==> config.mk <==
export PLATFORM = ihp-sg13g2
export DESIGN_NAME = regfile_wr_arbiter
export DESIGN_NICKNAME = d
export VERILOG_FILES = /design/src/rtl/regfile_wr_arbiter.sv
export SDC_FILE = /design/constraint.sdc
export NUM_CORES = 1
export LEC_CHECK = 0
export ABC_CLOCK_PERIOD_IN_PS = 1100
export CAP_MARGIN = 20
export CORE_ASPECT_RATIO = 1.2
export CORE_MARGIN = 22
export CORE_UTILIZATION = 50
export DETAILED_ROUTE_END_ITERATION = 8
export DONT_BUFFER_PORTS = 1
export PLACE_DENSITY = 0.71
export SLEW_MARGIN = 40
export SYNTH_ARGS = -nofsm -noshare
export SYNTH_HDL_FRONTEND = slang
export SYNTH_SLANG_ARGS = --single-unit
==> constraint.sdc <==
create_clock -name clk -period 1.1 [get_ports clk]
set_input_delay 0.22 -clock clk [delete_from_list [all_inputs] [get_ports clk]]
set_output_delay 0.22 -clock clk [all_outputs]
set_load 0.005 [all_outputs]
==> src/rtl/regfile_wr_arbiter.sv <==
// Round-robin arbiter sharing one register-file write port among NUM_REQ writeback sources.
// Define RFARB_STATS_EN to add per-requester saturating grant counters (stat_grants).
module regfile_wr_arbiter #(
  parameter int NUM_REQ = 2,
  parameter int XLEN    = 32,
  parameter int PTR_W   = $clog2(NUM_REQ)
) (
  input  logic                    clk,
  input  logic                    rst,
  input  logic                    flush,
  input  logic [NUM_REQ-1:0]      req_valid,
  input  logic [5*NUM_REQ-1:0]    req_rd,
  input  logic [XLEN*NUM_REQ-1:0] req_data,
  output logic [NUM_REQ-1:0]      req_ready,
  output logic                    rf_en,
  output logic [4:0]              rf_rd,
  output logic [XLEN-1:0]         rf_data,
`ifdef RFARB_STATS_EN
  output logic [16*NUM_REQ-1:0]   stat_grants,
`endif
  output logic                    pend_valid,
  output logic [4:0]              pend_rd
);

  logic [4:0]      rd_arr   [NUM_REQ];
  logic [XLEN-1:0] data_arr [NUM_REQ];

  for (genvar gi = 0; gi < NUM_REQ; gi++) begin : g_unpack
    assign rd_arr[gi]   = req_rd[5*gi +: 5];
    assign data_arr[gi] = req_data[XLEN*gi +: XLEN];
  end

  logic [PTR_W-1:0] ptr_q, ptr_d;
  logic             en_q, en_d;
  logic [4:0]       rd_q, rd_d;
  logic [XLEN-1:0]  data_q, data_d;

  logic [NUM_REQ-1:0] grant_vec;
  logic [PTR_W-1:0]   grant_idx;
  logic               grant_any;

  // Rotating priority search starting at the pointer; the index wraps without a modulo.
  always_comb begin
    grant_vec = '0;
    grant_idx = '0;
    grant_any = 1'b0;
    for (int k = 0; k < NUM_REQ; k++) begin
      int idx;
      idx = int'(ptr_q) + k;
      if (idx >= NUM_REQ) idx = idx - NUM_REQ;
      if (!grant_any && req_valid[idx]) begin
        grant_any      = 1'b1;
        grant_idx      = PTR_W'(idx);
        grant_vec[idx] = 1'b1;
      end
    end
    if (!rst || flush) begin
      grant_vec = '0;
      grant_any = 1'b0;
    end
  end

  assign req_ready = grant_vec;

  always_comb begin
    ptr_d  = ptr_q;
    en_d   = 1'b0;
    rd_d   = rd_q;
    data_d = data_q;
    if (flush) begin
      ptr_d  = '0;
      rd_d   = '0;
      data_d = '0;
    end else if (grant_any) begin
      en_d   = (rd_arr[grant_idx] != 5'd0);
      rd_d   = rd_arr[grant_idx];
      data_d = data_arr[grant_idx];
      if (int'(grant_idx) == NUM_REQ - 1) ptr_d = '0;
      else                                ptr_d = grant_idx + 1'b1;
    end
  end

  always_ff @(posedge clk or negedge rst) begin
    if (!rst) begin
      ptr_q  <= '0;
      en_q   <= 1'b0;
      rd_q   <= '0;
      data_q <= '0;
    end else begin
      ptr_q  <= ptr_d;
      en_q   <= en_d;
      rd_q   <= rd_d;
      data_q <= data_d;
    end
  end

  assign rf_en      = en_q;
  assign rf_rd      = rd_q;
  assign rf_data    = data_q;
  assign pend_valid = en_q;
  assign pend_rd    = rd_q;

`ifdef RFARB_STATS_EN
  // Counters count handshakes (x0 included) and survive flush.
  for (genvar gi = 0; gi < NUM_REQ; gi++) begin : g_stats
    logic [15:0] cnt_q, cnt_d;
    always_comb begin
      cnt_d = cnt_q;
      if (grant_vec[gi] && cnt_q != 16'hFFFF) cnt_d = cnt_q + 16'd1;
    end
    always_ff @(posedge clk or negedge rst) begin
      if (!rst) cnt_q <= '0;
      else      cnt_q <= cnt_d;
    end
    assign stat_grants[16*gi +: 16] = cnt_q;
  end
`endif

endmodule

Word level (Yosys, flattened, before mapping)
Index checks and enable logic that the tools add are counted.
- register bits after elaboration: 39
- bits of input ports: 79
- add/subtract/negate cells: 4
- magnitude comparators: 7
- multiplexer cells: 35
- bitwise logic cells: 2
- reductions and logical operators: 8
- operator list (operator ; number):
    $mux W32 ; 7
    $ge A32 B1 Y1 const B ; 2
    $lt A32 B3 Y1 const B ; 2
    $mux W5 ; 5
    $mux W1 ; 18
    $mux W2 ; 3
    $reduce_bool A5 Y1 ; 1
    $ge A2 B2 Y1 const B ; 2
    $logic_and A1 B1 Y1 ; 3
    $sub A1 B2 Y3 const B ; 1
    $sub A2 B2 Y3 const B ; 1
    $add A1 B1 Y2 const B ; 1
    $demux W1 S1 ; 2
    $ge A1 B2 Y1 const B ; 1
    $logic_not A1 Y1 ; 2
    $not A1 Y2 ; 1
    $or A2 B2 Y2 ; 1
    $reduce_bool A2 Y1 ; 1
    $add A1 B1 Y1 const B ; 1
    $logic_or A1 B1 Y1 ; 1

Depth between registers and ports, before layout
Gate-level depths: netlist of the first run.
- depth in word-level cells: 16
- mapped depth: 6

Worst setup path before layout of the first run
No wires, ideal clock.
- kind: input port to flip-flop
- start: in req_valid[1]
- end: reg rd_q[4] (netlist: pend_rd[4])
- data arrival time: 0.699 ns
- data required time: 0.970 ns
- slack: 0.271 ns
- cell stages on the path: 6
- cells stage by stage: buf_8 buf_8 buf_4 and2_1 a221oi_1 a22oi_1
- longest elaborated chain between the ends: 13
- elaborated cells on any way between the ends: 20
- those cells by class: 16 x mux; 1 x bitwise; 3 x reduce/logical
- RTL lines (item ; RTL line ; RTL):
    from (decl) ; 11 ; input logic [NUM_REQ-1:0] req_valid,
    $mux W1 (implied by the code) (3 in series) ; 51 ; if (!grant_any && req_valid[idx]) begin
    $mux W1 ; 51 ;
    $logic_not A1 Y1 ; 51 ;
    $logic_and A1 B1 Y1 ; 51 ;
    $mux W1 ; 51 ;
    $not A1 Y2 (implied by the code) ; 76 ; rd_d = rd_arr[grant_idx];
    $mux W5 (implied by the code) (3 in series) ; 76 ;
    $mux W5 ; 74 ; end else if (grant_any) begin
    $mux W5 ; 70 ; if (flush) begin
    to (signal assigned) ; 92 ; rd_q <= rd_d;
    to (decl) ; 35 ; logic [4:0] rd_q, rd_d;
Several ways; a longest one is shown, not always the timed one. The select of a mux whose other input is x is not followed.
A chain may end at the register's enable or synchronous reset.

Worst setup path after layout of the first run
- start: reg ptr_q
- end: reg rd_q[0] (netlist: pend_rd[0])
- longest elaborated chain between the ends: 15
- elaborated cells on any way between the ends: 27
- those cells by class: 3 x add/sub; 2 x order compare; 18 x mux; 1 x bitwise; 3 x reduce/logical
- RTL lines (item ; RTL line ; RTL):
    from (decl) ; 33 ; logic [PTR_W-1:0] ptr_q, ptr_d;
    from (signal assigned) ; 90 ; ptr_q <= ptr_d;
    $sub A1 B2 Y3 or $ge A1 B2 Y1 (tied branches) ; 50 ; if (idx >= NUM_REQ) idx = idx - NUM_REQ;
    $mux W32 ; 50 ;
    $mux W1 (implied by the code) (3 in series) ; 51 ;
    $mux W1 ; 51 ;
    $logic_not A1 Y1 ; 51 ;
    $logic_and A1 B1 Y1 ; 51 ;
    $mux W1 ; 51 ;
    $not A1 Y2 (implied by the code) ; 76 ;
    $mux W5 (implied by the code) (3 in series) ; 76 ;
    $mux W5 ; 74 ;
    $mux W5 ; 70 ;
Several ways; a longest one is shown, not always the timed one. The select of a mux whose other input is x is not followed.

==> results of run 1 <==
==> synthesized netlist by cell type (all sizes together) <==
cell type / instances / area share
a21o: 3 / 0.0085
a21oi: 1 / 0.0020
a221oi: 38 / 0.12
a22oi: 37 / 0.090
and2: 37 / 0.075
buf: 43 / 0.099
dfrbpq: 39 / 0.43
inv: 3 / 0.0049
nand2b: 40 / 0.081
nand3b: 1 / 0.0028
nor2b: 2 / 0.0049
nor3: 1 / 0.0036
nor4: 2 / 0.0049
o21ai: 37 / 0.075
==> layout by cell type (no fill, tap or decap) <==
cell | netlist | routed
buf_4 | 7 | 12
nor2b_2 | 1 | 1
and2_1 | 37 | 37
inv_1 | 2 | 3
nand2b_1 | 40 | 40
nor4_1 | 2 | 2
buf_2 | 17 | 9
nor3_2 | 1 | 1
a21oi_1 | 1 | 1
nor2b_1 | 1 | 1
buf_1 | 16 | 35
buf_8 | 3 | 1
o21ai_1 | 37 | 37
a21o_1 | 3 | 3
a221oi_1 | 38 | 38
dfrbpq_1 | 39 | 39
a22oi_1 | 37 | 37
inv_4 | 1 | 1
nand3b_1 | 1 | 1
==> cells by family (layout without fill, tap and decap cells) <==
| logic type | after synthesis | in the layout | share of synthesized area |
|---|---|---|---|
| simple gates | 83 | 83 | 0.172 |
| compound gates | 116 | 116 | 0.298 |
| buf+inv | 46 | 61 | 0.104 |
| flops | 39 | 39 | 0.426 |
==> power breakdown <==
group	switching (mW)	internal [mW]	total, mW
logic	0.180	0.162	0.342
clock network	0.320	0.302	0.623
registers	0.0729	2.07	2.15
==> registers in the layout, indices dropped and copies added, names as in the netlist <==
register    count
pend_rd         5
pend_valid      1
rf_data        32
ptr_q           1
==> final cells by class <==
class,instances,area [µm²]
fillers,522,4190
clock inverters,1,5.44
repair buffers,48,403
multi-input cells,199,2110
inverters,3,21.8
flip-flops and latches,39,1910
clock buffers,9,131
==> path summary, 6_finish.rpt <==
check / startpoint / endpoint / slack (ns) / cells after the start
setup / recovery: ptr_q / pend_rd[0] / 0.13 / 5
hold reg to reg: rf_data[4] / rf_data[4] / 0.33 / 2
max in group asynchronous: rst / rf_data[2] / 0.97 / 0
hold / removal: rst / rf_data[22] / 0.09 / 0
setup reg to reg: ptr_q / pend_rd[0] / 0.13 / 5
min in group clk: req_data[12] / rf_data[12] / 0.10 / 2
==> routing by layer <==
layer / wire [µm] / up-vias
Metal5: 0 / -
Metal2: 6530 / 1030
Metal3: 4760 / 78
Metal1: - / 1118
Metal4: 400 / 0
==> metrics.yaml, run 1 <==
status: "completed"
wl_per_cell_um: 39.1
avgViaCountPerCell: 7.44
syn_avg_cell_area_um2: 15.8
antenna_left: 0
relSlewSlack: 0.930
crit_required_ns: 1.20
max-cap-violations: 0
die_height_um: 148
stdcell_area_mm2: 0.00458
grt_use_metal4: 0.00295
max_stage_delay_ns: 0.21
drv_fanout: 0
die_w_um: 130
use_metal3: 0.115
final_nets: 379
end_kind: "flop"
peakVddDrop_v: 0.00829
cts_num_sinks: 39
slew_viol_final: 0
antenna_found_initial: 0
taps: 0
design.core.area_mm2: 0.00877
crit_path_start_kind: "flop"
post-route-drc-count: 0
cts_tree: "done"
final_layout_size_suffix_gt1_frac: 0.0836
row_count: 27
worst_ep_arrival_time_ns: 1.07
syn_nets: 363
placed_cell_area_mm2: 0.00444
cts_made_buffers: 9
busiest_layer: "Metal2"
fin_worst_skew_ns: 0.00327
final.setup.worst_slack_ns: 0.132
ios: 125
cts_setup_buffers: 0
timing.final.crit_share: 0.880
synthCells: 284
clockRootBuffer: "buf_4"
rsz0062_at_grt: "false"
ys_warn_count: 1
path_buf_inv: 2
yosysSeqAreaShare: 0.426
cp_slowest_cell: "dfrbpq_1"
critPathTopFamily: "buffers and inverters"
dp_hpwl_mm: 9.01
cts.path.max_buffers: 2
grt_pass1_vias: 2215
area_delta_synth_final_pct: 2.14
hold_buffers: 0
place_inst: 289
p_per_area_mw_per_mm2: 679
grt_overflow: 0
finalSetupViolations: 0
grtUsageTotal: 0.0820
path_cells: "nand2b_1, buf_2, buf_1, a221oi_1, a22oi_1"
total_power_mw: 3.11
routabilityCongestion: 0.547
final_util: 0.522
worst_slew_pin_slew_ns: 0.175
synth_seq_cells: 39
grt_first_pass_wirelength_mm: 17.1
fin_cells: 299
finalSetupTns_ns: 0
netlist_area_mm2: 0.00448
leakage_nw: 281
finalHoldViolCount: 0
die_area_mm2: 0.0193
globalRoutemetal2Util: 0.225
ys_types: 19
holdWs_ns: 0.0943
setup.worst_path.class: "reg -> reg"
wl_mm: 11.7
start_util: 0.511
vias: 2226
min_period_ns: 0.968
max_freq_ghz: 1.03
io_buffers: 0
drtPass1Iterations: 4
ctsHtreeMaxLevel: 3
clk_latency_ns: 0.23
crit_path_max_fanout: 8
min_path_type: "in -> async"
grt_max_degree: 42
clkSlewWorstSetupHoldPaths_ns: 0.04
drt_iter0_drc: 137
dpl_worst_slack_ns: 0.142
n_antenna_cell: 0
cts_resized: 0
(Power assumes the default switching activity.)
==> run 2, diff against run 1 <==
--- a/config.mk
+++ b/config.mk
@@ -13,6 +13,7 @@
 export DETAILED_ROUTE_END_ITERATION = 8
 export DONT_BUFFER_PORTS = 1
 export PLACE_DENSITY = 0.71
+export REMOVE_ABC_BUFFERS = 1
 export SLEW_MARGIN = 40
 export SYNTH_ARGS = -nofsm -noshare
 export SYNTH_HDL_FRONTEND = slang
==> run 2 against run 1 <==
- sequential share of layout area shrank 0.30 points
- global-route usage shrank 0.14 points
- largest power group unchanged
- via count rose by 3.5%
- combinational power up 2%
- critical path depth is the same
- clock skew is 0.0012 ns higher
- maximum frequency is 5.3% lower
- final cell count is 1.3% higher
- highest routed layer unchanged
==> metrics.yaml, run 2 (synthesized netlist as in run 1, its figures left out) <==
status: "completed"
cts_tree: "done"
max_freq_ghz: 0.979
final_nets: 383
area_delta_synth_final_pct: 2.87
wl_metal2_mm: 6.56
avgViaCountPerCell: 7.60
route.metal3.wl_mm: 4.57
slew_viol_final: 0
min_period_ns: 1.02
holdWs_ns: 0.0911
final_layout_size_suffix_gt1_frac: 0.0726
wl_metal4_um: 442
grtUsageTotal: 0.0805
reg2reg_to: "rf_data[16]"
antenna_left: 0
timing.final.crit_share: 0.929
worst_ep_arrival_time_ns: 1.11
layout_common_cells: "42 x buf_1, 40 x nand2b_1, 39 x dfrbpq_1"
dr.max_layer_used: "Metal4"
relSlewSlack: 0.913
cts_made_buffers: 9
finalSetupViolations: 0
fin_worst_skew_ns: 0.00450
die_height_um: 148
crit_path_start_kind: "flop"
post-route-drc-count: 0
dp_hpwl_mm: 8.92
clockRootBuffer: "buf_4"
grt_pass1_vias: 2302
max-cap-violations: 0
multi_input_area_mm2: 0.00211
grt_max_degree: 42
stdcell_area_mm2: 0.00461
grt_first_pass_wirelength_mm: 16.8
wl_mm: 11.6
crit_required_ns: 1.19
total_power_mw: 3.12
antenna_found_initial: 0
rr_startpoint: "ptr_q"
drtPass1Iterations: 4
hold_buffers: 0
clkSlewWorstSetupHoldPaths_ns: 0.04
wl_per_cell_um: 38.2
finalSetupTns_ns: 0
finalHoldViolCount: 0
crit_path_max_fanout: 8
vias: 2304
clk_latency_ns: 0.23
design.core.area_mm2: 0.00877
leakage_nw: 278
grt_overflow: 0
final_common_cell: "buf_1"
ios: 125
row_count: 27
die_w_um: 130
routabilityCongestion: 0.552
taps: 0
drt_iter0_drc: 157
ctsHtreeMaxLevel: 3
cts.path.max_buffers: 2
rsz0062_at_grt: "false"
io_buffers: 0
placed_cell_area_mm2: 0.00448
end_kind: "flop"
min_path_type: "in -> async"
n_antenna_cell: 0
peakVddDrop_v: 0.00690
worst_slew_pin_slew_ns: 0.219
setup.worst_path.class: "reg -> reg"
drv_fanout: 0
largest_register_ffs: 32
cts_resized: 0
seq_area_mm2: 0.00191
start_util: 0.511
cts_setup_buffers: 0
fillCellCount: 518
cts_num_sinks: 39
worst-r2r-cell-count: 5
r2r_slack_ns: 0.08
die_area_mm2: 0.0193
p_per_area_mw_per_mm2: 677
==> run 2: changes by cell type in the layout (fill, tap and decap cells not counted), sizes merged <==
| cell | previous run | this run |
|---|---|---|
| buf | 57 | 61 |
==> run 2: metal layers <==
| layer | up-vias | GRT usage |
|---|---|---|
| Metal1 | 1127 | - |
| Metal4 | 0 | 0.000246 |
| Metal3 | 67 | 0.110 |
| Metal2 | 1110 | 0.228 |
| Metal5 | - | 0 |
==> run 2: power by group <==
part | total, mW | switching [mW] | internal [mW]
logic | 0.350 | 0.183 | 0.167
registers | 2.14 | 0.0726 | 2.07
clock network | 0.627 | 0.324 | 0.303
==> run 2: metrics by stage <==
stage | worst slack (ns) | cells | util
2_1_floorplan | -0.446 | 241 | -
3_3_place_gp | 0.125 | 293 | 0.510
3_5_place_dp | 0.0822 | 293 | 0.510
4_1_cts | 0.0842 | 303 | 0.526
5_1_grt | 0.0389 | 303 | 0.526
6_report | 0.0783 | 303 | 0.526
==> run 2: layout make-up <==
cell class / instances / share of cell area
inverter: 3 / 0.00472
multi-input combinational: 199 / 0.457
sequential: 39 / 0.414
timing repair buffer: 52 / 0.0944
clock inverter: 1 / 0.00118
clock buffer: 9 / 0.0283
==> run 2: critical path, stage by stage (launching register included) <==
cell      delay [ns]
dfrbpq_1        0.21
nand2b_1        0.12
buf_2           0.13
buf_1           0.16
a221oi_1        0.19
a22oi_1         0.09
==> run 2: worst max path at each step <==
stage	end	from	cells past startpoint	slack, ns
2_1_floorplan	ptr_q	flush	3	-0.45
3_3_place_gp	rf_data[21]	flush	4	0.12
3_5_place_dp	rf_data[21]	flush	4	0.08
4_1_cts	rf_data[16]	ptr_q	5	0.08
5_1_grt	rf_data[16]	ptr_q	5	0.04
6_report	rf_data[16]	ptr_q	5	0.08
